`config.mk`:
```
export PLATFORM = ihp-sg13g2
export DESIGN_NAME = regfile_param
export DESIGN_NICKNAME = d
export VERILOG_FILES = /design/src/rtl/regfile_param.sv
export SDC_FILE = /design/constraint.sdc
export NUM_CORES = 1
export LEC_CHECK = 0
export BUFFER_PORTS_ARGS = -buffer_cell sg13g2_buf_4
export CELL_PAD_IN_SITES_DETAIL_PLACEMENT = 1
export CELL_PAD_IN_SITES_GLOBAL_PLACEMENT = 1
export CORE_MARGIN = 20
export CORE_UTILIZATION = 47
export CTS_CLUSTER_SIZE = 7
export DETAILED_ROUTE_END_ITERATION = 7
export PLACE_DENSITY_LB_ADDON = 0.2
export SETUP_SLACK_MARGIN = 0.15
export SYNTH_ARGS = -nofsm -noshare
export SYNTH_HDL_FRONTEND = slang
export SYNTH_SLANG_ARGS = --single-unit
```
`constraint.sdc`:
```
create_clock -name clk -period 1.3 [get_ports clk]
set_input_delay 0.26 -clock clk [delete_from_list [all_inputs] [get_ports clk]]
set_output_delay 0.26 -clock clk [all_outputs]
set_load 0.05 [all_outputs]
```
`src/rtl/regfile_param.sv`:
```
`default_nettype none
// ============================================================================
//  Module      : regfile_param
//  Description : Parametrised register file with per-entry reset image,
//                optional hardwired zero register, write-to-read bypass,
//                pending-write scoreboard and a sequenced bulk-clear engine.
//  Revision    : 1.0 - initial release
// ============================================================================
module regfile_param #(
    parameter int                                  DATA_W   = 8,
    parameter int                                  ADDR_W   = 2,
    parameter logic [(2**ADDR_W)*DATA_W-1:0]       RST_VALS = {8'd30, 8'd20, 8'd10, 8'd5},
    parameter bit                                  ZERO_REG = 1'b0,
    parameter bit                                  BYPASS   = 1'b1
) (
    input  logic              clk,
    input  logic              rst,
    input  logic [ADDR_W-1:0] read_reg1,
    input  logic [ADDR_W-1:0] read_reg2,
    output logic [DATA_W-1:0] read_data1,
    output logic [DATA_W-1:0] read_data2,
    input  logic              reg_write,
    input  logic [ADDR_W-1:0] write_reg,
    input  logic [DATA_W-1:0] write_data,
    output logic              wr_ready,
    input  logic              sb_set,
    input  logic [ADDR_W-1:0] sb_idx,
    output logic              busy1,
    output logic              busy2,
    input  logic              clr_req,
    output logic              clr_busy,
    output logic              clr_done
);

    localparam int                c_DEPTH = 2**ADDR_W;
    localparam logic [ADDR_W-1:0] c_LAST  = ADDR_W'(c_DEPTH - 1);

    // Clear engine states
    localparam logic [0:0] c_IDLE  = 1'b0;
    localparam logic [0:0] c_CLEAR = 1'b1;

    logic [DATA_W-1:0]  r_mem [c_DEPTH];
    logic [c_DEPTH-1:0] r_busy;
    logic [0:0]         r_state;
    logic [ADDR_W-1:0]  r_cnt;
    logic               r_clr_done;

    logic               w_wr_en;
    logic               w_wr_zero;
    logic [c_DEPTH-1:0] w_busy_nxt;

    assign clr_busy  = (r_state == c_CLEAR);
    assign clr_done  = r_clr_done;
    assign wr_ready  = ~clr_busy;
    assign w_wr_en   = reg_write & wr_ready;
    // A write aimed at the hardwired zero entry must never land in storage
    assign w_wr_zero = ZERO_REG && (write_reg == '0);

    // Read mux: stored value, optionally overridden by a same-cycle write,
    // with the zero register taking priority over everything.
    function automatic logic [DATA_W-1:0] f_read(
        input logic [ADDR_W-1:0] addr,
        input logic [DATA_W-1:0] stored
    );
        logic [DATA_W-1:0] v;
        v = stored;
        if (BYPASS && w_wr_en && (write_reg == addr))
            v = write_data;
        if (ZERO_REG && (addr == '0))
            v = '0;
        return v;
    endfunction

    // Combinational read ports
    always_comb begin
        read_data1 = f_read(read_reg1, r_mem[read_reg1]);
        read_data2 = f_read(read_reg2, r_mem[read_reg2]);
    end

    // Pending flags are visible only from storage; a same-cycle set shows next cycle
    assign busy1 = r_busy[read_reg1];
    assign busy2 = r_busy[read_reg2];

    // Next scoreboard image: write clears, set wins over write, clear start wipes all
    always_comb begin
        w_busy_nxt = r_busy;
        if (w_wr_en)
            w_busy_nxt[write_reg] = 1'b0;
        if (sb_set && !clr_busy)
            w_busy_nxt[sb_idx] = 1'b1;
        if (clr_req && !clr_busy)
            w_busy_nxt = '0;
        if (ZERO_REG)
            w_busy_nxt[0] = 1'b0;
    end

    // Scoreboard register
    always_ff @(posedge clk or posedge rst) begin
        if (rst)
            r_busy <= '0;
        else
            r_busy <= w_busy_nxt;
    end

    // Storage plus clear sequencer; the clear walks entries 0..DEPTH-1 one per cycle
    always_ff @(posedge clk or posedge rst) begin
        if (rst) begin
            for (int i = 0; i < c_DEPTH; i++)
                r_mem[i] <= (ZERO_REG && (i == 0)) ? '0 : RST_VALS[i*DATA_W +: DATA_W];
            r_state    <= c_IDLE;
            r_cnt      <= '0;
            r_clr_done <= 1'b0;
        end else begin
            r_clr_done <= 1'b0;
            if (r_state == c_CLEAR) begin
                r_mem[r_cnt] <= '0;
                r_cnt        <= r_cnt + 1'b1;
                if (r_cnt == c_LAST) begin
                    r_state    <= c_IDLE;
                    r_clr_done <= 1'b1;
                end
            end else begin
                if (w_wr_en && !w_wr_zero)
                    r_mem[write_reg] <= write_data;
                if (clr_req) begin
                    r_state <= c_CLEAR;
                    r_cnt   <= '0;
                end
            end
        end
    end

endmodule
`default_nettype wire

```
==> results by group, run 1 <==
Synthesis
  – Largest family of logic cells by synthesized area: multiplexers
  – Seq/Total Area, Yosys: roughly 45%
  – Yosys reg bits: 40
  – Post-synthesis xor/xnor area fraction: about 1.3%
  – Mux cell area share after synthesis: 20.22%
  – Post-Syn Nets: approximately 250
  – Complex-gate fraction of the synthesized area: between 10 and 15%
  – Mapped Cells: around 220
  – Top-count cell post-synth: o21ai_1
  – Synth warn: 1
  – Mapped Area: 4380 um2
  – Synth Area per Inst: approximately 20 um2
  – Synth top area share: approximately 45%
  – Synth area leader: dfrbpq_1
  – Dominant synthesized flop cell: dfrbpq_1
  – Post-synth top cells: 47 x o21ai_1, 40 x dfrbpq_1, 25 x nand3_1
  – Netlist cell types: 26
  – Simple logic cell fraction of the synthesized area: between 10% and 20%
  – Synth area leaders: dfrbpq_1 45%, mux4_1 16%, o21ai_1 9.7%

Power and ir drop
  – Sw frac: a little over 30%
  – P_sw: ~1.4 mW
  – Leak Pwr: between 200 and 250 nW
  – Pwr Density: ~780 nW/um2
  – Logic pwr share: roughly 37%
  – Clock Power Share: between 10% and 20%
  – Power share of the sequential group: 49.3%
  – Peak VDD IR: roughly 11 mV
  – Cell Int Power: 3.155 mW

Critical path
  – Top delay family on crit path: buffers and inverters
  – Max FO, Critical Path: 8
  – Sequence of cells on the critical path: nor2b_2 > nand3_1 > buf_4 > buf_16 > o21ai_1 > buf_4
  – CP required: roughly 1.0 ns
  – WP buf/inv: 3
  – CP max stage delay: around 0.2 ns
  – Critical path launch point type: register
  – CP Capture Type: output pin
  – Arr. time, crit path: between 1 and 1.5 ns
  – Kind of critical path: reg -> out
  – CP most frequent cell: buf_4
  – CP max-delay cell: dfrbpq_2

Outcome
  – Outcome: finished, violations left
  – Failing checks: setup timing

Routing
  – Total Routed Length: ~12 mm
  – Vias per cell: 6.741
  – Iter 0 DRT Violations: around 130
  – DR pass1 iterations: 4
  – WL/cell: ~37 um
  – Post-route ant nets: 0
  – Total number of vias: about 2100
  – DRC viols: 0

Place
  – GP Congestion: approximately 0.49
  – DP HPWL: between 7 and 8 mm
  – Placed insts: around 290
  – Port Buffers: just over 40

Die
  – Die height: between 100 and 150 um
  – # rows: 24
  – Number of tapcells: 0
  – # IOs: 42
  – Initial Util: between 50% and 60%
  – Core box area: 8709 um2
  – Die area: between 15000 and 20000 um2
  – Die width: roughly 140 um

Global routing
  – GR Util All Layers: 7.888%
  – GRT overflow: 0
  – Vias in the first global route: ~2100
  – Global-route wire length before repair: between 15 and 20 mm
  – Largest net degree at the start of global routing: 9
  – Initial antenna violation count: 0

Clocking
  – Root Buffer Master: buf_4
  – Number of CTS-inserted buffers: 9
  – Worst-path clk slew: around 0.05 ns
  – TritonCTS clock tree: done
  – Worst-Skew Late Latency: roughly 0.23 ns
  – H-Tree Depth: 3
  – Sink Count: 40
  – Longest Clk Path Bufs: 2
  – Hold buffers post-CTS: 0

Final layout
  – Final nets: 332
  – N_diodes: 0
  – Area grow syn2layout: 32.93%
  – Share of layout cells above drive strength 1: about a third
  – Finished Layout Cells: between 300 and 400
  – Layout fillers: 504

STA
  – RSZ-0062 raised after global routing: yes
  – Final hold vios: 0
  – Minimum clock period: between 1 and 1.5 ns
  – Slew @ Worst Pin: 0.2424 ns
  – Final worst slack: -0.03282 ns
  – Relative slew slack: between 90% and 100%
  – # setup viols final: 20
  – Max Clock Skew: 0.009778 ns
  – Slew Viols, Final: 0
  – Pins over their fanout limit: 0
  – Fmax: between 700 and 800 MHz
  – Period utilization: 102.5%
  – Setup TNS Final: -0.2821 ns

Flow run
  – MaxCap Viol Count: 0

Min path
  – Min-Delay Path Class: in -> reg
power groups by stage:
stage	Sequential (mW)	Combinational, mW	Clock [mW]
detailed placement	2.25	1.43	0
floorplan	2.22	0.952	0
global route	2.25	1.77	0.670
CTS	2.22	1.57	0.617
global placement	2.23	1.39	0
finish	2.23	1.68	0.616
area by class of cell:
type	count	area, um2	area share (%)
Sequential cell	40	1961	33.69
Timing Repair Buffer	92	1548	26.58
Clock buffer	16	181.4	3.116
Inverter	20	114.3	1.963
Multi-Input combinational cell	148	2018	34.65
timing repair:
action | in CTS | in global routing
pin swaps | 24 | 5
setup buffers | 7 | 5
gates resized for setup | 35 | 22
endpoints found under the setup margin | 17 | 55
worst paths after layout:
kind	start	cells after the start	slack [ns]	end
hold / removal	write_data[3]	2	0.19	r_mem[19]$_DFFE_PP1P_
min in group asynchronous	rst	2	0.27	clr_busy$_DFF_PP0_
setup / recovery	clr_busy$_DFF_PP0_	6	-0.03	read_data1[2]
hold reg to reg	r_mem[11]$_DFFE_PP0P_	2	0.32	r_mem[11]$_DFFE_PP0P_
setup reg to reg	clr_busy$_DFF_PP0_	11	-0.03	r_mem[21]$_DFFE_PP0P_
max in group asynchronous	rst	4	0.59	r_mem[6]$_DFFE_PP0P_
layout by cell type (no fill, tap or decap):
master	n
buf_4	48
o21ai_1	47
dfrbpq_1	39
buf_1	27
nand3_1	25
buf_8	22
mux4_1	18
inv_1	17
nor2_1	11
nand2_1	10
mux2_2	8
buf_16	6
buf_2	5
nand3b_1	4
xnor2_1	4
nor2b_1	3
inv_2	3
a21oi_2	3
mux2_1	3
nor2b_2	2
a22oi_1	2
nand2b_2	1
a21o_1	1
nand2_2	1
or2_1	1
nor3_1	1
nor2_2	1
nand2b_1	1
and2_1	1
dfrbpq_2	1
cell families (layout without fill, tap and decap cells):
kind of cell / Yosys count / count (layout)
AO/OA/AOI/OAI: 53 / 53
XOR/XNOR: 4 / 4
buffers and inverters: 36 / 128
flip-flops: 40 / 40
multiplexers: 29 / 29
AND/OR/NAND/NOR: 62 / 62
routing by layer:
| layer | GRT usage (%) | vias up | routed length, um |
|---|---|---|---|
| Metal5 | 0 | - | 0 |
| Metal3 | 11.31 | 45 | 4630 |
| Metal2 | 20.90 | 1045 | 6686 |
| Metal4 | 0.5642 | 0 | 299 |
| Metal1 | - | 1040 | - |
metrics by stage:
step           setup WS, ns  util, %  total power [mW]  instance area [um2]  hold slack [ns]
5_1_grt             -0.1286    66.85             4.689                 5822           0.1806
3_3_place_gp      -0.003858    57.98             3.621                 5049           0.2880
4_1_cts            -0.02585    63.38             4.409                 5519           0.1825
2_1_floorplan      -0.02301        -             3.177                 4404           0.2761
6_report           -0.03282    66.85             4.524                 5822           0.1909
3_5_place_dp       -0.02774    57.98             3.675                 5049           0.2939
state kept, by name, summed over array words and instances, names as in the netlist:
name,cells
clr_done,1
r_mem,32
clr_busy,1
r_busy,4
r_cnt,2
(Power assumes the default switching activity.)
==> inputs of run 2 (changes only) <==
PLACE_DENSITY_LB_ADDON = 0.1   (was 0.2)
==> run 2 against run 1 <==
Net effect:
- the run still ends with setup timing unresolved
- sequential cell count unchanged
- cell count shrank 3.2%
- total power decreased by 2.9%
- hold slack improved by 0.012 ns
- clock power about the same
- worst setup slack got worse by 0.012 ns
- design area shrank 7.1%
- sequential power hardly changed
- first-iteration DRC count fell by 57%
- combinational power is 7% lower
- wire length shrank 17%
- critical path type unchanged
- largest cell class unchanged
==> results by group, run 2 (synthesis results as in run 1) <==
Outcome
  – Outcome: finished, violations left
  – Failing checks: setup timing

Routing
  – Vias per cell: 6.275 (-6.9%)
  – WL/cell: 31.58 um (-14%)
  – Iter 0 DRT Violations: 55 (-57%)
  – Total number of vias: 1920 (-9.9%)
  – Total Routed Length: 9.665 mm (-17%)
  – DRC viols: 0 (unchanged)
  – DR pass1 iterations: 4 (unchanged)
  – Post-route ant nets: 0 (unchanged)

Die
  – Number of tapcells: 0 (unchanged)
  – Die area: 18640 um2 (unchanged)
  – Die height: 136.5 um (unchanged)
  – Initial Util: 50.29% (unchanged)
  – # rows: 24 (unchanged)
  – Die width: 136.5 um (unchanged)
  – # IOs: 42 (unchanged)
  – Core box area: 8709 um2 (unchanged)

STA
  – Slew Viols, Final: 0 (unchanged)
  – Fmax: 743.6 MHz (-0.89%)
  – Relative slew slack: 90.58% (+0.25 points)
  – Final worst slack: -0.04480 ns (-0.01198 ns)
  – # setup viols final: 5 (-75%)
  – Minimum clock period: 1.345 ns (+0.01198 ns)
  – Final hold vios: 0 (unchanged)
  – Pins over their fanout limit: 0 (unchanged)
  – RSZ-0062 raised after global routing: yes
  – Period utilization: 103.4% (+0.92 points)
  – Max Clock Skew: 0.007901 ns (-0.001877 ns)
  – Slew @ Worst Pin: 0.2362 ns (-0.006202 ns)

Clocking
  – Worst-Skew Late Latency: 0.23 ns (about the same)
  – Sink Count: 40 (unchanged)
  – Longest Clk Path Bufs: 2 (unchanged)
  – H-Tree Depth: 3 (unchanged)
  – Root Buffer Master: buf_4
  – Worst-path clk slew: 0.04 ns (about the same)
  – Hold buffers post-CTS: 0 (unchanged)
  – TritonCTS clock tree: done
  – Number of CTS-inserted buffers: 9 (unchanged)

Critical path
  – CP required: 1.04 ns (about the same)
  – CP max stage delay: 0.20 ns (about the same)
  – Critical path launch point type: register
  – CP max-delay cell: dfrbpq_2
  – CP Capture Type: output pin
  – CP most frequent cell: buf_8
  – Kind of critical path: reg -> out
  – Sequence of cells on the critical path: nor2b_2 > nand3_1 > buf_8 > buf_1 > mux2_2 > buf_8
  – WP buf/inv: 3 (unchanged)
  – Max FO, Critical Path: 7 (-1)
  – Arr. time, crit path: 1.08 ns (about the same)
  – Top delay family on crit path: buffers and inverters

Place
  – Post-Place Worst Slack: 0.01248 ns (+0.04022 ns)
  – Port Buffers: 41 (unchanged)
  – GP Congestion: 0.4916 (-0.65%)
  – DP HPWL: 7.507 mm (-3.5%)
  – Post-DP Area: 5019 um2 (-0.61%)

Final layout
  – Commonest cells after routing, fill and taps aside: 47 x o21ai_1, 47 x buf_4, 39 x dfrbpq_1, 30 x buf_1, 25 x nand3_1
  – Share of layout cells above drive strength 1: 28.43% (-3.5 points)
  – Area of the multi-input gates: 2010 um2 (-0.36%)
  – Largest registers: r_mem (32), r_busy (4), r_cnt (2)
  – Area grow syn2layout: 23.49%
  – N_diodes: 0 (unchanged)
  – Sequential cell area: 1961 um2 (unchanged)
  – Final nets: 322 (-3.0%)
  – Layout fillers: 527 (+4.6%)
  – Top reg by flops: r_mem
  – Max FFs per register: 32 (unchanged)
  – Post-route cell area: 5409 um2 (-7.1%)

Global routing
  – GR Util All Layers: 7.398% (-0.49 points)
  – Initial antenna violation count: 0 (unchanged)
  – Global-route wire length before repair: 14.86 mm (-4.7%)
  – Vias in the first global route: 2096 (-2.1%)
  – GRT overflow: 0 (unchanged)
  – Largest net degree at the start of global routing: 9 (unchanged)

Power and ir drop
  – Pwr Total: 4.395 mW (-2.9%)
  – Peak VDD IR: 8.297 mV (-24%)
  – Pwr Density: 812.5 nW/um2 (+4.6%)
  – Leak Pwr: 219.5 nW (+7.7%)

Flow run
  – MaxCap Viol Count: 0 (unchanged)

Min path
  – Min-Delay Path Class: in -> reg
## run 2: worst reg2reg max path, delay by kind of cell (launching register included)
family | cells | stage delay (ns)
AO/OA/AOI/OAI | 2 | 0.14
buffers and inverters | 2 | 0.30
flip-flops | 1 | 0.21
AND/OR/NAND/NOR | 2 | 0.34
## run 2: layout make-up
class | count | share of cell area (%)
repair buffers | 82 | 21.10
inverters | 20 | 2.113
clock buffers | 16 | 3.355
multi-input cells | 148 | 37.17
flip-flops and latches | 40 | 36.26
## run 2: layer usage
layer | wire length [um] | vias to the layer above | global-route usage [%]
Metal1 | - | 1009 | -
Metal2 | 5518 | 889 | 19.11
Metal3 | 4059 | 20 | 11.39
Metal4 | 86 | 2 | 0
Metal5 | 0 | - | 0
## run 2: worst paths after layout
check	slack, ns	end	start	cells after the start
max in group asynchronous	0.65	r_mem[3]$_DFFE_PP1P_	rst	4
hold reg to reg	0.31	r_mem[16]$_DFFE_PP0P_	r_mem[16]$_DFFE_PP0P_	2
hold / removal	0.20	r_mem[3]$_DFFE_PP1P_	write_data[3]	2
min in group asynchronous	0.30	r_mem[26]$_DFFE_PP1P_	rst	2
setup reg to reg	0.19	r_mem[26]$_DFFE_PP1P_	clr_busy$_DFF_PP0_	6
setup / recovery	-0.04	read_data1[1]	clr_busy$_DFF_PP0_	6
## run 2: repair_timing
| item | 4_1_cts | 5_1_grt |
|---|---|---|
| pin swaps | 1 | 0 |
| setup buffers | 1 | 5 |
| resized for setup | 17 | 4 |
| endpoints found under the hold margin | 0 | 0 |
| setup endpoints to repair | 16 | 33 |
## run 2: per-stage QoR
| stage | hold slack (ns) | util, % | instances | TNS, ns |
|---|---|---|---|---|
| global placement | 0.2878 | 57.63 | 284 | 0 |
| global route | 0.1912 | 62.10 | 306 | -1.120 |
| finish | 0.2025 | 62.10 | 306 | -0.1619 |
| CTS | 0.1946 | 61.25 | 301 | -0.08968 |
| floorplan | 0.2761 | - | 224 | -0.09633 |
| detailed placement | 0.2950 | 57.63 | 284 | 0 |
## run 2: where the power goes
part	total, mW	internal [mW]	switching (mW)
Sequential	2.22	2.07	0.155
Combinational	1.56	0.714	0.845
Clock	0.615	0.315	0.301
==> inputs of run 3 (changes only) <==
--- a/config.mk
+++ b/config.mk
@@ -16,2 +16,3 @@
 export SETUP_SLACK_MARGIN = 0.15
+export SKIP_CTS_REPAIR_TIMING = 1
 export SYNTH_ARGS = -nofsm -noshare
==> constraint.sdc (replaced) <==
create_clock -name clk -period 1.3 [get_ports clk]
set_input_delay 0.13 -clock clk [delete_from_list [all_inputs] [get_ports clk]]
set_output_delay 0.13 -clock clk [all_outputs]
set_load 0.05 [all_outputs]
==> run 3 against run 2 <==
Net effect:
- critical path depth unchanged
- sequential share of layout area is 1.2 points higher
- the flow now finishes without violations
- die area unchanged
- design area decreased by 3.3%
- total power fell by 2.7%
- clock skew is 0.0018 ns higher
- clock power fell by 1%
- critical endpoint is now read_data1[2]
- largest power group unchanged
- sequential power barely moved
- global-route usage fell by 0.32 points
- worst setup slack gained 0.058 ns
- wire length shrank 1.6%
- maximum frequency up 4.5%
==> results by group, run 3 (synthesis results as in run 1) <==
Outcome
  – Outcome: finished clean

Place
  – Placed insts: 280 (-1.4%)
  – Post-DP Area: 4890 um2 (-2.6%)
  – DP HPWL: 7.386 mm (-1.6%)
  – Port Buffers: 41 (unchanged)
  – GP Congestion: 0.4976 (+1.2%)
  – Post-Place Worst Slack: 0.1389 ns (+0.1264 ns)

Clocking
  – Number of CTS-inserted buffers: 9 (unchanged)
  – Longest Clk Path Bufs: 2 (unchanged)
  – Worst-path clk slew: 0.04 ns (about the same)
  – H-Tree Depth: 3 (unchanged)
  – TritonCTS clock tree: done
  – Root Buffer Master: buf_4
  – Sink Count: 40 (unchanged)
  – Worst-Skew Late Latency: 0.23 ns (about the same)

Final layout
  – Finished Layout Cells: 306 (unchanged)
  – Layout fillers: 550 (+4.4%)
  – Post-Route Utilization: 60.06% (-2.0 points)
  – Top reg by flops: r_mem
  – Max FFs per register: 32 (unchanged)
  – Area grow syn2layout: 19.43%
  – Share of layout cells above drive strength 1: 21.24% (-7.2 points)
  – Post-route cell area: 5231 um2 (-3.3%)
  – N_diodes: 0 (unchanged)
  – Final nets: 322 (unchanged)
  – Largest registers: r_mem (32), r_busy (4), r_cnt (2)
  – Commonest cells after routing, fill and taps aside: 47 x o21ai_1, 47 x buf_4, 39 x buf_1, 39 x dfrbpq_1, 25 x nand3_1

Min path
  – Min-Delay Path Class: in -> reg

Routing
  – Total Routed Length: 9.510 mm (-1.6%)
  – Total number of vias: 1919 (-0.052%)
  – Post-route ant nets: 0 (unchanged)
  – WL/cell: 31.08 um (-1.6%)
  – DR pass1 iterations: 4 (unchanged)
  – Iter 0 DRT Violations: 113 (+110%)
  – DRC viols: 0 (unchanged)
  – Vias per cell: 6.271 (about the same)

Power and ir drop
  – Pwr Density: 817.6 nW/um2 (+0.62%)
  – Leak Pwr: 224.7 nW (+2.4%)
  – Pwr Total: 4.277 mW (-2.7%)
  – Peak VDD IR: 6.638 mV (-20%)

Global routing
  – GRT overflow: 0 (unchanged)
  – Vias in the first global route: 2025 (-3.4%)
  – GR Util All Layers: 7.080% (-0.32 points)
  – Global-route wire length before repair: 14.16 mm (-4.7%)
  – Initial antenna violation count: 0 (unchanged)
  – Largest net degree at the start of global routing: 9 (unchanged)

STA
  – Worst hold margin: 0.06858 ns (-0.1339 ns)
  – Final worst slack: 0.01309 ns (+0.05790 ns)
  – RSZ-0062 raised after global routing: yes
  – Fmax: 777.1 MHz (+4.5%)
  – Pins over their fanout limit: 0 (unchanged)
  – Minimum clock period: 1.287 ns (-0.05790 ns)
  – Setup TNS Final: 0 ns (+0.1619 ns)
  – Slew @ Worst Pin: 0.2865 ns (+0.05032 ns)
  – Relative slew slack: 88.57% (-2.0 points)
  – Max Clock Skew: 0.009750 ns (+0.001849 ns)
  – Final hold vios: 0 (unchanged)
  – # setup viols final: 0 (-5)
  – Period utilization: 98.99% (-4.5 points)
  – Slew Viols, Final: 0 (unchanged)

Die
  – Die height: 136.5 um (unchanged)
  – # IOs: 42 (unchanged)
  – Die area: 18640 um2 (unchanged)
  – Initial Util: 50.29% (unchanged)
  – Core box area: 8709 um2 (unchanged)
  – # rows: 24 (unchanged)
  – Die width: 136.5 um (unchanged)
  – Number of tapcells: 0 (unchanged)

Critical path
  – Max FO, Critical Path: 7 (unchanged)
  – Critical path launch point type: register
  – CP required: 1.17 ns (+0.13 ns)
  – Arr. time, crit path: 1.16 ns (+0.08 ns)
  – Kind of critical path: reg -> out
  – CP Capture Type: output pin

Flow run
  – MaxCap Viol Count: 0 (unchanged)
[run 3: cell types whose count changed in the layout (fill, tap and decap cells not counted), moves of 2 or more]
cell,delta
mux2_2,-8
mux2_1,+8
inv_1,+2
inv_2,-2
buf_1,+9
buf_8,-9
[run 3: worst paths after layout]
check	end	cells past startpoint	slack, ns	startpoint
setup / recovery	read_data1[2]	6	0.01	clr_busy$_DFF_PP0_
hold / removal	r_mem[3]$_DFFE_PP1P_	2	0.07	write_data[3]
setup reg to reg	r_mem[4]$_DFFE_PP1P_	6	0.22	clr_busy$_DFF_PP0_
max in group asynchronous	r_busy[2]$_DFF_PP0_	4	0.72	rst
min in group asynchronous	r_mem[1]$_DFFE_PP1P_	2	0.25	rst
hold reg to reg	r_mem[14]$_DFFE_PP0P_	2	0.31	r_mem[14]$_DFFE_PP0P_
[run 3: worst max-delay path: stages, from the launching register on]
cell      delay [ns]
dfrbpq_2        0.21
nor2b_2         0.11
nand3_1         0.17
buf_8           0.13
buf_1           0.08
o21ai_1         0.09
buf_4           0.15
[run 3: per-layer routing]
| layer | vias up | wire length [um] | track usage [%] |
|---|---|---|---|
| Metal5 | - | 0 | 0 |
| Metal2 | 880 | 5493 | 18.62 |
| Metal3 | 29 | 3901 | 10.65 |
| Metal1 | 1010 | - | - |
| Metal4 | 0 | 115 | 0 |
[run 3: area by class of cell]
class | count | area [um2] | share of cell area, %
clock buffer | 16 | 181.4 | 3.469
inverter | 20 | 110.7 | 2.116
multi-input combinational | 148 | 1983 | 37.91
sequential | 40 | 1961 | 37.50
timing repair buffer | 82 | 994.3 | 19.01
[run 3: report_power, final]
group	internal (mW)	total (mW)	switching (mW)
registers	2.07	2.22	0.151
clock network	0.314	0.606	0.292
logic	0.631	1.45	0.822
